==> src/rtl/adc_agc_ctrl.sv <==
// adc_agc_ctrl: automatic gain control for one ADC channel.
// Measures the peak |sample| over a programmable window and moves a
// 5-level gain ladder (att, amp_en) up or down. Each level change is
// followed by a settle hold-off. When enable is low, the manual settings
// pass through.
// Optional build macro AGC_DOR_FASTATTACK_EN: the ADC overrange flag forces
// an immediate attenuation step.
module adc_agc_ctrl #(
    parameter int WIDTH       = 8,
    parameter int CNT_WIDTH   = 16,
    parameter int LEVEL_RESET = 1
) (
    input  logic                 clk,
    input  logic                 resetn,
    input  logic                 enable,
    input  logic [1:0]           man_att,
    input  logic                 man_amp_en,
    input  logic [CNT_WIDTH-1:0] window_len,
    input  logic [CNT_WIDTH-1:0] settle_cycles,
    input  logic [WIDTH-1:0]     hi_thresh,
    input  logic [WIDTH-1:0]     lo_thresh,
    input  logic [WIDTH-1:0]     in,
    input  logic                 valid_in,
    input  logic                 dor_in,
    output logic [1:0]           att,
    output logic                 amp_en,
    output logic [2:0]           level,
    output logic                 step_up,
    output logic                 step_down,
    output logic [WIDTH-1:0]     peak
);

    typedef enum logic [1:0] {IDLE, MEASURE, DECIDE, SETTLE} state_t;

    state_t               state_q, state_d;
    logic [2:0]           level_q, level_d;
    logic [WIDTH-1:0]     acc_q, acc_d;
    logic [WIDTH-1:0]     peak_q, peak_d;
    logic [CNT_WIDTH-1:0] cnt_q, cnt_d;
    logic [CNT_WIDTH-1:0] scnt_q, scnt_d;
    logic [CNT_WIDTH-1:0] wlast_q, wlast_d;
    logic                 up_q, up_d, dn_q, dn_d;
    logic [1:0]           map_att;
    logic                 map_amp;
    logic [WIDTH-1:0]     sample_abs;
    logic [WIDTH-1:0]     acc_max;
    logic [CNT_WIDTH-1:0] wlast_load;
    logic                 dor_hit;

    // |x| as unsigned; the most negative code maps to 2^(WIDTH-1) without saturating
    assign sample_abs = in[WIDTH-1] ? (WIDTH'(0) - in) : in;
    assign acc_max    = (sample_abs > acc_q) ? sample_abs : acc_q;
    // index of the last sample in a window; a zero length behaves as one
    assign wlast_load = (window_len == '0) ? '0 : (window_len - CNT_WIDTH'(1));

`ifdef AGC_DOR_FASTATTACK_EN
    assign dor_hit = dor_in && ((state_q == MEASURE) || (state_q == DECIDE)) && (level_q < 3'd4);
`else
    // overrange flag has no effect in this build; the port stays for compatibility
    assign dor_hit = dor_in & 1'b0;
`endif

    // gain ladder: level -> front-end settings
    always_comb begin
        map_att = 2'd3;
        map_amp = 1'b0;
        case (level_q)
            3'd0:    begin map_att = 2'd0; map_amp = 1'b1; end
            3'd1:    begin map_att = 2'd0; map_amp = 1'b0; end
            3'd2:    begin map_att = 2'd1; map_amp = 1'b0; end
            3'd3:    begin map_att = 2'd2; map_amp = 1'b0; end
            default: begin map_att = 2'd3; map_amp = 1'b0; end
        endcase
    end

    // next-state logic: window measurement, decision, settle hold-off
    always_comb begin
        state_d = state_q;
        level_d = level_q;
        acc_d   = acc_q;
        peak_d  = peak_q;
        cnt_d   = cnt_q;
        scnt_d  = scnt_q;
        wlast_d = wlast_q;
        up_d    = 1'b0;
        dn_d    = 1'b0;
        if (!enable) begin
            state_d = IDLE;
            acc_d   = '0;
            cnt_d   = '0;
            scnt_d  = '0;
        end else if (dor_hit) begin
            // fast attack discards the window and pre-empts a pending decision
            level_d = level_q + 3'd1;
            up_d    = 1'b1;
            acc_d   = '0;
            cnt_d   = '0;
            scnt_d  = settle_cycles;
            state_d = SETTLE;
        end else begin
            case (state_q)
                IDLE: begin
                    acc_d   = '0;
                    cnt_d   = '0;
                    wlast_d = wlast_load;
                    state_d = MEASURE;
                end
                MEASURE: begin
                    if (valid_in) begin
                        acc_d = acc_max;
                        if (cnt_q == wlast_q) begin
                            cnt_d   = '0;
                            state_d = DECIDE;
                        end else begin
                            cnt_d = cnt_q + CNT_WIDTH'(1);
                        end
                    end
                end
                DECIDE: begin
                    peak_d = acc_q;
                    acc_d  = '0;
                    cnt_d  = '0;
                    if ((acc_q > hi_thresh) && (level_q < 3'd4)) begin
                        level_d = level_q + 3'd1;
                        up_d    = 1'b1;
                        scnt_d  = settle_cycles;
                        state_d = SETTLE;
                    end else if ((acc_q < lo_thresh) && (level_q != 3'd0)) begin
                        level_d = level_q - 3'd1;
                        dn_d    = 1'b1;
                        scnt_d  = settle_cycles;
                        state_d = SETTLE;
                    end else begin
                        wlast_d = wlast_load;
                        state_d = MEASURE;
                    end
                end
                SETTLE: begin
                    if (scnt_q == '0) begin
                        wlast_d = wlast_load;
                        state_d = MEASURE;
                    end else begin
                        scnt_d = scnt_q - CNT_WIDTH'(1);
                    end
                end
                default: state_d = IDLE;
            endcase
        end
    end

    // state and datapath registers
    always_ff @(posedge clk) begin
        if (!resetn) begin
            state_q <= IDLE;
            level_q <= 3'(LEVEL_RESET);
            acc_q   <= '0;
            peak_q  <= '0;
            cnt_q   <= '0;
            scnt_q  <= '0;
            wlast_q <= '0;
            up_q    <= 1'b0;
            dn_q    <= 1'b0;
        end else begin
            state_q <= state_d;
            level_q <= level_d;
            acc_q   <= acc_d;
            peak_q  <= peak_d;
            cnt_q   <= cnt_d;
            scnt_q  <= scnt_d;
            wlast_q <= wlast_d;
            up_q    <= up_d;
            dn_q    <= dn_d;
        end
    end

    // front-end controls: ladder value when active, manual values otherwise
    always_ff @(posedge clk) begin
        if (!resetn) begin
            att    <= 2'd0;
            amp_en <= 1'b0;
        end else if (enable) begin
            att    <= map_att;
            amp_en <= map_amp;
        end else begin
            att    <= man_att;
            amp_en <= man_amp_en;
        end
    end

    assign level     = level_q;
    assign step_up   = up_q;
    assign step_down = dn_q;
    assign peak      = peak_q;

endmodule

==> config.mk <==
export PLATFORM = ihp-sg13g2
export DESIGN_NAME = adc_agc_ctrl
export DESIGN_NICKNAME = d
export VERILOG_FILES = /design/src/rtl/adc_agc_ctrl.sv
export SDC_FILE = /design/constraint.sdc
export NUM_CORES = 1
export LEC_CHECK = 0
export ABC_AREA = 1
export BUFFER_PORTS_ARGS = -buffer_cell sg13g2_buf_2
export CELL_PAD_IN_SITES_DETAIL_PLACEMENT = 1
export CELL_PAD_IN_SITES_GLOBAL_PLACEMENT = 2
export CORE_MARGIN = 20
export CORE_UTILIZATION = 36
export CTS_CLUSTER_SIZE = 8
export DETAILED_ROUTE_END_ITERATION = 10
export MAX_ROUTING_LAYER = Metal4
export PLACE_DENSITY = 0.83
export SLEW_MARGIN = 0
export SYNTH_ARGS = -nofsm -noshare
export SYNTH_HDL_FRONTEND = slang
export SYNTH_SLANG_ARGS = --single-unit
==> constraint.sdc <==
create_clock -name clk -period 2.2 [get_ports clk]
set_input_delay 0.44 -clock clk [delete_from_list [all_inputs] [get_ports clk]]
set_output_delay 0.44 -clock clk [all_outputs]
set_load 0.005 [all_outputs]
Word level (Yosys, flattened, before mapping)
Cells that the tools add are included. Widths: inputs -> output; s select.

$add $sub $neg: 6. Order comparisons: 4. Equal/unequal tests: 15. Muxes and demuxes: 30. Bitwise gates (word level): 2. Reduce and logical (&&, ||, !) cells: 23.

Operator list (count): $mux 16 (9); $pmux 16 s2 (2); $pmux 16 s3 (1); $logic_not 16->1 (2); $sub 16x1->16 const B (2); $mux 8 (3); $add 16x1->16 const B (1); $eq 16x16->1 (1); $gt 8x8->1 (2); $pmux 8 s2 (1); $reduce_and 3->1 (5); $ne 2x2->1 const B (7); $mux 2 (6); $lt 8x8->1 (1); $pmux 2 s4 (1); $sub 1x8->8 const A (1); $eq 3x2->1 const B (2); $mux 3 (2); $pmux 2 s3 (1); $reduce_and 2->1 (3); $reduce_bool 2->1 (3); $reduce_bool 3->1 (2); $reduce_and 5->1 (1); $eq 2x2->1 const B (2); 13 further kinds (19).

Flip-flop bits (word level): 74. Bits of input ports: 64. Output and inout bits: 16. Logic and storage cells: 91.

Longest topological paths before layout
Gate-level depths: netlist of run 1.

Depth in word-level cells: 6. Mapped depth: 17. Gate-level depth less buffers: 16.

Worst setup path after synthesis of run 1
No wires, ideal clock.

Path type: in2reg. From: in window_len[0]. To: reg wlast_q[3]. Setup time: 118 ps. Arrival time: 1834 ps. Required time: 2082 ps. Slack: 249 ps. Stages on the path: 15. Buffers on the path: 1. Cell sequence: nor3_2 > nand2b_1 > nor2_1 > nand2_1 > nor2_1 > nand4_1 > nor3_2 > nand2_1 > nor2_1 > nand3_1 > buf_4 > inv_1 > a21oi_1 > nor2_2 > nor2_2.

Cells in the longest elaborated chain, start to end: 5. Elaborated cells between the ends (all ways): 7. Classes of those cells: add/sub (1); mux (5); reduce/logical (1).

Ends and longest elaborated chain: start, declared (RTL line 18) `input logic [CNT_WIDTH-1:0] window_len,`; $sub 16x1->16 / $logic_not 16->1 (equally long branches) (RTL line 54) `assign wlast_load = (window_len == '0) ? '0 : (window_len - CNT_WIDTH'(1));`; $mux 16 * (RTL line 54); $mux 16 (RTL line 128) `end else if ((acc_q < lo_thresh) && (level_q != 3'd0)) begin`; $mux 16 (RTL line 123) `if ((acc_q > hi_thresh) && (level_q < 3'd4)) begin`; $pmux 16 s3 * (RTL line 101) `case (state_q)`; end signal, assigned (RTL line 170) `wlast_q <= wlast_d;`; end, declared (RTL line 41) `logic [CNT_WIDTH-1:0] wlast_q, wlast_d;`.

Every way passes the cells marked *; elsewhere a longest branch is shown, timed or not. The select of a mux whose other input is x is not followed. A chain may end at the register's enable or synchronous reset.

Worst setup path after layout of run 1
From: reg scnt_q[1]. To: reg wlast_q[6].

Cells in the longest elaborated chain, start to end: 3.

Ends and longest elaborated chain: start, declared (RTL line 40) `logic [CNT_WIDTH-1:0] scnt_q, scnt_d;`; start signal, assigned (RTL line 169) `scnt_q <= scnt_d;`; $logic_not 16->1 (RTL line 139) `if (scnt_q == '0) begin`; $ne 2x2->1 (no source line); $reduce_and 5->1 (no source line).

No other way between the ends.

==> results of run 1 <==
## registers in the layout (all words and copies together), names as in the netlist
name / count
level: 3
state_q: 2
acc_q: 8
cnt_q: 16
att: 2
step_up: 1
amp_en: 1
peak: 8
step_down: 1
scnt_q: 16
wlast_q: 16
## metrics by stage
| stage | power, mW | setup TNS, ps | util | setup slack (ps) | std cells |
|---|---|---|---|---|---|
| finish | 3.77 | 0 | 0.465 | 153 | 843 |
| global route | 3.90 | -82.7 | 0.465 | -29.2 | 843 |
| CTS | 3.79 | 0 | 0.458 | 84.6 | 830 |
| detailed placement | 2.21 | -132 | 0.425 | -48.8 | 807 |
| global placement | 2.20 | 0 | 0.425 | 66.1 | 807 |
| floorplan | 2.12 | 0 | - | 249 | 710 |
## cells by family after synthesis
kind of cell	after synthesis	share of synthesized area
and+or+nand+nor	303	0.305
AOI/OAI and AO/OA	125	0.142
buffers and inverters	108	0.0892
DFF	74	0.419
xor gates and xnor gates	26	0.0436
other	1	0.000839
## routing by layer
metal,GRT usage,routed length (um),vias to the layer above
Metal5,-,0,-
Metal4,0,285,0
Metal3,0.0962,7410,51
Metal2,0.177,10800,1917
Metal1,-,-,2434
## cells in the mapped netlist, types with 2 or more instances
| master | instances |
|---|---|
| a21oi_1 | 51 |
| a21oi_2 | 11 |
| a22oi_1 | 17 |
| buf_1 | 10 |
| buf_16 | 2 |
| buf_2 | 3 |
| buf_4 | 2 |
| buf_8 | 3 |
| dfrbpq_1 | 74 |
| inv_1 | 87 |
| nand2_1 | 106 |
| nand2_2 | 20 |
| nand2b_1 | 11 |
| nand2b_2 | 11 |
| nand3_1 | 20 |
| nand3b_1 | 2 |
| nand4_1 | 3 |
| nor2_1 | 68 |
| nor2_2 | 24 |
| nor2b_1 | 8 |
| nor2b_2 | 3 |
| nor3_1 | 17 |
| nor3_2 | 5 |
| nor4_1 | 4 |
| o21ai_1 | 45 |
| xnor2_1 | 20 |
| xor2_1 | 6 |
## layout by cell type (no fill, tap or decap)
cell	n
xor2_1	6
inv_1	93
xnor2_1	20
nor3_2	5
buf_4	3
nor2_1	68
a21oi_1	51
and2_1	1
nand2_2	20
dfrbpq_1	73
a21oi_2	11
buf_16	16
a22oi_1	17
buf_8	5
tiehi	74
dfrbpq_2	1
a21o_1	1
nand2b_2	11
nand3_1	20
nand2b_1	11
nand3b_1	2
nor4_1	3
buf_2	80
buf_1	43
nand2_1	106
nor2b_1	8
nor2b_2	3
nor4_2	1
o21ai_1	45
nor2_2	24
nor3_1	17
nand4_1	3
inv_2	1
## worst min path at each step
stage,from,end,slack (ps),cells after the start
detailed placement,scnt_q[7],scnt_q[7],300,2
global route,resetn,att[1],320,3
finish,scnt_q[7],scnt_q[7],310,2
floorplan,scnt_q[7],scnt_q[7],280,2
CTS,resetn,att[0],310,3
global placement,scnt_q[7],scnt_q[7],290,2
## power by group
group          internal, mW  switching, mW
clock                  1.10          0.466
combinational         0.141          0.181
sequential             1.87         0.0186
## worst max-delay path, stage by stage (launching register included)
cell	delay (ps)
dfrbpq_1	190
nor2_2	90
nand3_1	140
nor3_2	170
nand3_1	160
nor3_2	150
nand3_1	150
nor3_2	130
nand3_1	180
nand2_2	60
nand3_1	120
buf_8	120
buf_4	110
nand2b_2	40
nand2_2	50
nor2_2	50
## timing repair
action                     in CTS  in global routing
setup buffers                   0                 13
resized for setup               0                  9
setup endpoints to repair       0                 27
## cell type report
class                           instances  area share
Multi-Input combinational cell        454       0.392
Sequential cell                        74       0.334
Timing Repair Buffer                  130       0.108
Clock buffer                           17      0.0690
Tie cell                               74      0.0495
Inverter                               88      0.0443
Clock inverter                          6     0.00301
==> results.sh, run 1 <==
export IMPL_outcome="finished, violations left"
export IMPL_violations="fanout limit"
export IMPL_cts_tree="done"
export IMPL_skew_ps=6.35
export IMPL_final_nets=903
export IMPL_numCtsBuffers=17
export IMPL_post_route_period_util=0.930
export IMPL_synthTopCellsByArea="dfrbpq_1 (42%), nand2_1 (8.9%), nor2_1 (5.7%), inv_1 (5.5%), a21oi_1 (5.3%)"
export IMPL_pin_count=80
export IMPL_taps=0
export IMPL_ant_nets=0
export IMPL_crit_type="reg -> reg"
export IMPL_clk_pin_slew_ps=30
export IMPL_synth_top_flop_cell="dfrbpq_1"
export IMPL_portBuffers=78
export IMPL_wl_per_cell_um=22.0
export IMPL_cap_violations=0
export IMPL_endpoint="wlast_q[6]"
export IMPL_powerDensity_mw_per_mm2=347
export IMPL_arrival_ps=2220
export IMPL_drv_fanout=1
export IMPL_hold_buffers=0
export IMPL_drive_above_1_share=0.215
export IMPL_gp_congestion=0.671
export IMPL_multiInputGateArea_mm2=0.00426
export IMPL_rows=40
export IMPL_viasPerCell=5.22
export IMPL_detailed_place_hpwl_um=15200
export IMPL_avgSynthCellArea_um2=13.6
export IMPL_cp_max_fo=8
export IMPL_antenna_found_initial=0
export IMPL_relSlewSlack=0.902
export IMPL_drt_pass1_iter_count=4
export IMPL_hp_class="reg -> reg"
export IMPL_synth_top_area_cell="dfrbpq_1"
export IMPL_synth_seq_cells=74
export IMPL_register_area_mm2=0.00363
export IMPL_synth_warnings=1
export IMPL_leakagePower_nw=752
export IMPL_finalCriticalPeriod_ps=2050
export IMPL_area_delta_synth_final_pct=25.6
export IMPL_htree_levels=4
export IMPL_syn_cell_area_mm2=0.00865
export IMPL_grt_max_degree=17
export IMPL_rr_endpoint="wlast_q[6]"
export IMPL_initial_utilization=0.370
export IMPL_vias=4402
export IMPL_cts_path_max_buffers=2
export IMPL_antenna_cells=0
export IMPL_grt_overflow_total=0
export IMPL_synth_cell_types=31
export IMPL_setup_violations=0
export IMPL_cts_root_buf="buf_8"
export IMPL_drc=0
export IMPL_cp_startpoint="scnt_q[1]"
export IMPL_fp_dieArea_mm2=0.0380
export IMPL_tightest_slew_ps=246
export IMPL_cp_end_kind="flop"
export IMPL_die_x_um=195
export IMPL_start_kind="flop"
export IMPL_slew_viol_final=0
export IMPL_ff2ff_setup_slack_ps=150
export IMPL_design_area_mm2=0.0109
export IMPL_fmax_ghz=0.489
export IMPL_vdd_drop_max_mv=36.5
export IMPL_critPathRequiredTime_ps=2380
export IMPL_grt_pass1_wl_um=29400
export IMPL_clk_latency_ps=300
export IMPL_worstReg2RegStart="scnt_q[1]"
export IMPL_n_fill_cell=1743
export IMPL_yosysTopAreaCellShare=0.419
export IMPL_drt_iter0_drc=172
export IMPL_core_mm2=0.0234
export IMPL_grt_pass1_vias=4718
export IMPL_hold_viol_final=0
export IMPL_whs_ps=309
export IMPL_die_height_um=195
export IMPL_grt_use_total=0.0916
export IMPL_synthCells=637
export IMPL_placed_area_mm2=0.00992
export IMPL_drt_total_wl_um=18500
export IMPL_reg2reg_depth=15
export IMPL_synth_seq_area_share=0.419
export IMPL_clkSinkCount=74
(Power assumes the default switching activity.)
==> run 2, diff against run 1 <==
--- a/config.mk
+++ b/config.mk
@@ -9,7 +9,7 @@
 export BUFFER_PORTS_ARGS = -buffer_cell sg13g2_buf_2
 export CELL_PAD_IN_SITES_DETAIL_PLACEMENT = 1
 export CELL_PAD_IN_SITES_GLOBAL_PLACEMENT = 2
-export CORE_MARGIN = 20
+export CORE_MARGIN = 25
 export CORE_UTILIZATION = 36
 export CTS_CLUSTER_SIZE = 8
 export DETAILED_ROUTE_END_ITERATION = 10
@@ -19,3 +19,4 @@
 export SYNTH_ARGS = -nofsm -noshare
 export SYNTH_HDL_FRONTEND = slang
 export SYNTH_SLANG_ARGS = --single-unit
+export TNS_END_PERCENT = 50
==> run 2 against run 1 <==
The run still ends with fanout limit unresolved. Largest cell class unchanged. Non-clock buffer count shrank 6. Critical endpoint is now wlast_q[11]. Setup slack improved by 62 ps. Register-to-register slack better by 60 ps.
==> results.sh, run 2 (synthesis results as in run 1) <==
export IMPL_place_worst_setup_slack_ps=-18.4
export IMPL_slew_viol_final=0
export IMPL_final_nets=897
export IMPL_arrival_ps=2170
export IMPL_hold_buffers=0
export IMPL_grt_use_total=0.0839
export IMPL_drv_fanout=1
export IMPL_hold_viol_final=0
export IMPL_worstReg2RegStart="scnt_q[1]"
export IMPL_combPwrFrac=0.084
export IMPL_final_cell_mix="nand2_1 (105), inv_1 (93), buf_2 (80)"
export IMPL_core_mm2=0.0234
export IMPL_rsz0062_at_grt="true"
export IMPL_setup_violations=0
export IMPL_p_int_mw=3.10
export IMPL_worstHoldStart="scnt_q[7]"
export IMPL_grt_pass1_vias=4780
export IMPL_ant_nets=0
export IMPL_drt_iter0_drc=210
export IMPL_power_frac_seq=0.500
export IMPL_wl_metal3_um=7940
export IMPL_cp_end_kind="flop"
export IMPL_vdd_drop_max_mv=9.12
export IMPL_area_delta_synth_final_pct=24.7
export IMPL_clk_latency_ps=300
export IMPL_leakagePower_nw=759
export IMPL_post_route_period_util=0.902
export IMPL_placed_area_mm2=0.00989
export IMPL_swShare=0.178
export IMPL_drt_pass1_iter_count=4
export IMPL_wl_metal4_um=86
export IMPL_p_switching_mw=0.672
export IMPL_detailed_place_hpwl_um=15400
export IMPL_fmax_ghz=0.504
export IMPL_drc=0
export IMPL_n_fill_cell=1728
export IMPL_grt_pass1_wl_um=29600
export IMPL_outcome="finished, violations left"
export IMPL_viasPerCell=5.25
export IMPL_power_mw=3.78
export IMPL_fp_dieArea_mm2=0.0420
export IMPL_cp_max_fo=8
export IMPL_cts_tree="done"
export IMPL_critPathRequiredTime_ps=2380
export IMPL_multiInputGateArea_mm2=0.00426
export IMPL_die_height_um=205
export IMPL_cp_startpoint="scnt_q[1]"
export IMPL_antenna_cells=0
export IMPL_clk_pin_slew_ps=30
export IMPL_cts_root_buf="buf_8"
export IMPL_cts_path_max_buffers=2
export IMPL_rows=40
export IMPL_finalSetupTns_ps=0
export IMPL_drt_total_wl_um=18600
export IMPL_start_kind="flop"
export IMPL_grt_max_degree=17
export IMPL_violations="fanout limit"
export IMPL_portBuffers=78
export IMPL_tightest_slew_ps=257
export IMPL_drive_above_1_share=0.216
export IMPL_clkSinkCount=74
export IMPL_powerDensity_mw_per_mm2=350
export IMPL_antenna_found_initial=0
export IMPL_wl_per_cell_um=22.2
export IMPL_relSlewSlack=0.898
export IMPL_metal2Wirelength_um=10500
export IMPL_finalCriticalPeriod_ps=1980
export IMPL_cap_violations=0
export IMPL_biggestRegsByFlops="cnt_q x16, scnt_q x16, wlast_q x16"
export IMPL_register_area_mm2=0.00363
export IMPL_crit_type="reg -> reg"
export IMPL_pin_count=80
export IMPL_power_frac_clock=0.416
export IMPL_die_x_um=205
export IMPL_grt_overflow_total=0
export IMPL_taps=0
export IMPL_design_area_mm2=0.0108
export IMPL_vias=4398
export IMPL_gp_congestion=0.657
export IMPL_skew_ps=3.93
export IMPL_numCtsBuffers=17
export IMPL_layout_commonest_cell="nand2_1"
export IMPL_fin_ws_ps=216
export IMPL_hp_class="reg -> reg"
export IMPL_htree_levels=4
export IMPL_initial_utilization=0.370
[run 2: cell types whose count changed in the layout (fill, tap and decap cells not counted), sizes merged]
cell  before  now
buf      147  141
[run 2: final cells by class]
cell class	instances	share of cell area
Sequential cell	74	0.336
Clock inverter	6	0.00303
Clock buffer	17	0.0695
Multi-Input combinational cell	454	0.395
Inverter	88	0.0446
Tie cell	74	0.0498
Timing Repair Buffer	124	0.102
[run 2: layer usage]
| metal | share of wire | vias up | GRT usage |
|---|---|---|---|
| Metal5 | 0 | - | - |
| Metal1 | - | 2419 | - |
| Metal3 | 0.43 | 22 | 0.0941 |
| Metal2 | 0.57 | 1957 | 0.155 |
| Metal4 | 0.0046 | 0 | 0 |
[run 2: critical path: stages (launching register included)]
cell,delay (ps)
dfrbpq_2,190
nor2_2,90
nand3_1,140
nor3_2,150
nand3_1,150
nor3_2,150
nand3_1,150
nor3_2,150
nand3_1,170
nand2_2,70
nand3_1,110
buf_8,120
buf_4,100
a21oi_2,90
nor2_2,40
[run 2: through the flow]
step            util  hold WS, ps  cells
2_1_floorplan      -          279    710
3_3_place_gp   0.423          294    805
3_5_place_dp   0.423          308    805
4_1_cts        0.457          315    828
5_1_grt        0.462          314    837
6_report       0.462          312    837
[run 2: timing repair]
action                     4_1_cts  5_1_grt
resized for setup                0        8
setup endpoints to repair        0       18
setup buffers                    0        9
[run 2: power groups by stage]
| stage | combinational, mW | clock, mW | sequential [mW] |
|---|---|---|---|
| after CTS | 0.309 | 1.61 | 1.89 |
| final | 0.317 | 1.57 | 1.89 |
| after global routing | 0.357 | 1.67 | 1.89 |
| after detailed placement | 0.308 | 0 | 1.90 |
| after floorplan | 0.220 | 0 | 1.90 |
| after global placement | 0.301 | 0 | 1.90 |
[run 2: final timing paths]
path	slack (ps)	depth (start not counted)	to
hold / removal	310	2	scnt_q[7]
setup reg to reg	220	14	wlast_q[11]
setup / recovery	220	14	wlast_q[11]
hold reg to reg	310	2	scnt_q[7]
==> run 3, diff against run 2 <==
--- a/config.mk
+++ b/config.mk
@@ -15,6 +15,7 @@
 export DETAILED_ROUTE_END_ITERATION = 10
 export MAX_ROUTING_LAYER = Metal4
 export PLACE_DENSITY = 0.83
+export RECOVER_POWER = 50
 export SLEW_MARGIN = 0
 export SYNTH_ARGS = -nofsm -noshare
 export SYNTH_HDL_FRONTEND = slang
==> run 3 against run 2 <==
Setup slack got worse by 1.2 ps. Cell area decreased by 0.29%. The flow still finishes with violations (fanout limit). Critical endpoint is now scnt_q[8]. Hold slack about the same. Critical path type unchanged. Register-to-register slack about the same. Sequential cell count unchanged. Clock skew about the same. Clock power about the same. Total power about the same.
==> results.sh, run 3 (synthesis results as in run 1) <==
export IMPL_outcome="finished, violations left"
export IMPL_violations="fanout limit"
export IMPL_cp_end_kind="flop"
export IMPL_cts_path_max_buffers=2
export IMPL_layout_commonest_cell="nand2_1"
export IMPL_post_route_period_util=0.903
export IMPL_power_frac_clock=0.416
export IMPL_critPathRequiredTime_ps=2380
export IMPL_die_x_um=205
export IMPL_hp_class="reg -> reg"
export IMPL_grt_use_total=0.0839
export IMPL_drv_fanout=1
export IMPL_routed_top_layer="Metal4"
export IMPL_cts_root_buf="buf_8"
export IMPL_fmax_ghz=0.504
export IMPL_wl_metal4_um=66
export IMPL_wl_metal3_um=7930
export IMPL_numCtsBuffers=17
export IMPL_grt_pass1_vias=4780
export IMPL_hold_viol_final=0
export IMPL_drt_total_wl_um=18600
export IMPL_cap_violations=0
export IMPL_grt_max_degree=17
export IMPL_skew_ps=4.06
export IMPL_wl_per_cell_um=22.2
export IMPL_cp_cell_sequence="nor2_2, nand3_1, nor3_2, nand3_1, nor3_2, nand3_1, nor3_2, nand3_1, a21oi_2, buf_1, nor2_1, a21oi_2, nor2_1"
export IMPL_powerDensity_mw_per_mm2=351
export IMPL_combPwrFrac=0.084
export IMPL_rsz0062_at_grt="true"
export IMPL_cts_tree="done"
export IMPL_drt_iter0_drc=201
export IMPL_antenna_cells=0
export IMPL_htree_levels=4
export IMPL_clkSinkCount=74
export IMPL_core_mm2=0.0234
export IMPL_clk_latency_ps=300
export IMPL_relSlewSlack=0.894
export IMPL_stdcell_count=837
export IMPL_setup_violations=0
export IMPL_viasPerCell=5.25
export IMPL_die_height_um=205
export IMPL_final_nets=897
export IMPL_dp_cells=805
export IMPL_cpMostUsedCell="nand3_1"
export IMPL_grt_pass1_wl_um=29600
export IMPL_cp_max_fo=7
export IMPL_vias=4396
export IMPL_tightest_slew_ps=266
export IMPL_drt_pass1_iter_count=6
export IMPL_clk_pin_slew_ps=30
export IMPL_start_kind="flop"
export IMPL_finalCriticalPeriod_ps=1990
export IMPL_crit_type="reg -> reg"
export IMPL_power_frac_seq=0.500
export IMPL_biggestRegsByFlops="cnt_q x16, scnt_q x16, wlast_q x16"
export IMPL_n_fill_cell=1734
export IMPL_portBuffers=78
export IMPL_critPathSlowestCell="buf_1"
export IMPL_swShare=0.178
export IMPL_taps=0
export IMPL_grt_overflow_total=0
export IMPL_arrival_ps=2160
export IMPL_fp_dieArea_mm2=0.0420
export IMPL_metal2Wirelength_um=10600
export IMPL_drc=0
export IMPL_drive_above_1_share=0.196
export IMPL_rows=40
export IMPL_leakagePower_nw=758
export IMPL_vdd_drop_max_mv=9.12
export IMPL_pin_count=80
export IMPL_ant_nets=0
export IMPL_p_int_mw=3.10
export IMPL_cp_slowest_stage_delay_ps=200
export IMPL_detailed_place_hpwl_um=15400
export IMPL_slew_viol_final=0
export IMPL_area_delta_synth_final_pct=24.4
export IMPL_antenna_found_initial=0
export IMPL_final_cell_mix="nand2_1 (105), inv_1 (93), tiehi (74)"
export IMPL_gp_congestion=0.657
export IMPL_initial_utilization=0.370
export IMPL_p_switching_mw=0.672
export IMPL_power_mw=3.78
[run 3: cell count changes in the layout (fill, tap and decap cells not counted)]
| cell | before | now |
|---|---|---|
| buf_2 | 80 | 63 |
| buf_1 | 39 | 56 |
[run 3: layout make-up]
cell class	instances	area (um2)	share of cell area
clock buffers	17	749	0.0697
clock inverters	6	32.7	0.00304
inverters	88	481	0.0447
multi-input cells	454	4260	0.396
flip-flops and latches	74	3630	0.337
tie cells	74	537	0.0499
repair buffers	124	1070	0.0993
[run 3: metal layers]
layer / up-vias / GRT usage
Metal4: 0 / 0
Metal5: - / -
Metal3: 16 / 0.0941
Metal1: 2418 / -
Metal2: 1962 / 0.155
[run 3: metrics by stage]
step / instance area (um2) / utilization / hold slack (ps) / worst slack [ps] / setup TNS, ps
final: 10800 / 0.460 / 312 / 214 / 0
after global routing: 10800 / 0.460 / 314 / -28.6 / -298
after floorplan: 9180 / - / 279 / 249 / 0
after CTS: 10700 / 0.457 / 315 / 160 / 0
after global placement: 9890 / 0.423 / 294 / 91.1 / 0
after detailed placement: 9890 / 0.423 / 308 / -18.4 / -18.4
[run 3: power by group through the flow]
stage	combinational (mW)	clock [mW]	sequential (mW)
after floorplan	0.220	0	1.90
after global placement	0.301	0	1.90
after detailed placement	0.308	0	1.90
after CTS	0.309	1.61	1.89
after global routing	0.355	1.67	1.89
final	0.316	1.57	1.89
[run 3: path summary, 6_finish.rpt]
kind / startpoint / endpoint / slack [ps] / cells past startpoint
setup / recovery: scnt_q[0] / scnt_q[8] / 210 / 13
hold / removal: scnt_q[3] / scnt_q[3] / 310 / 2
setup reg to reg: scnt_q[0] / scnt_q[8] / 210 / 13
hold reg to reg: scnt_q[3] / scnt_q[3] / 310 / 2
[run 3: critical path, delay by kind of cell, from the launching register on]
family | cells | cell delay, ps
buffers and inverters | 1 | 200
AO/OA/AOI/OAI | 2 | 220
flip-flops | 1 | 190
AND/OR/NAND/NOR | 10 | 1250
[run 3: what timing repair did]
item	in CTS	in global routing
setup buffers	0	9
setup endpoints to repair	0	18
gates resized for setup	0	8
hold buffers	0	0
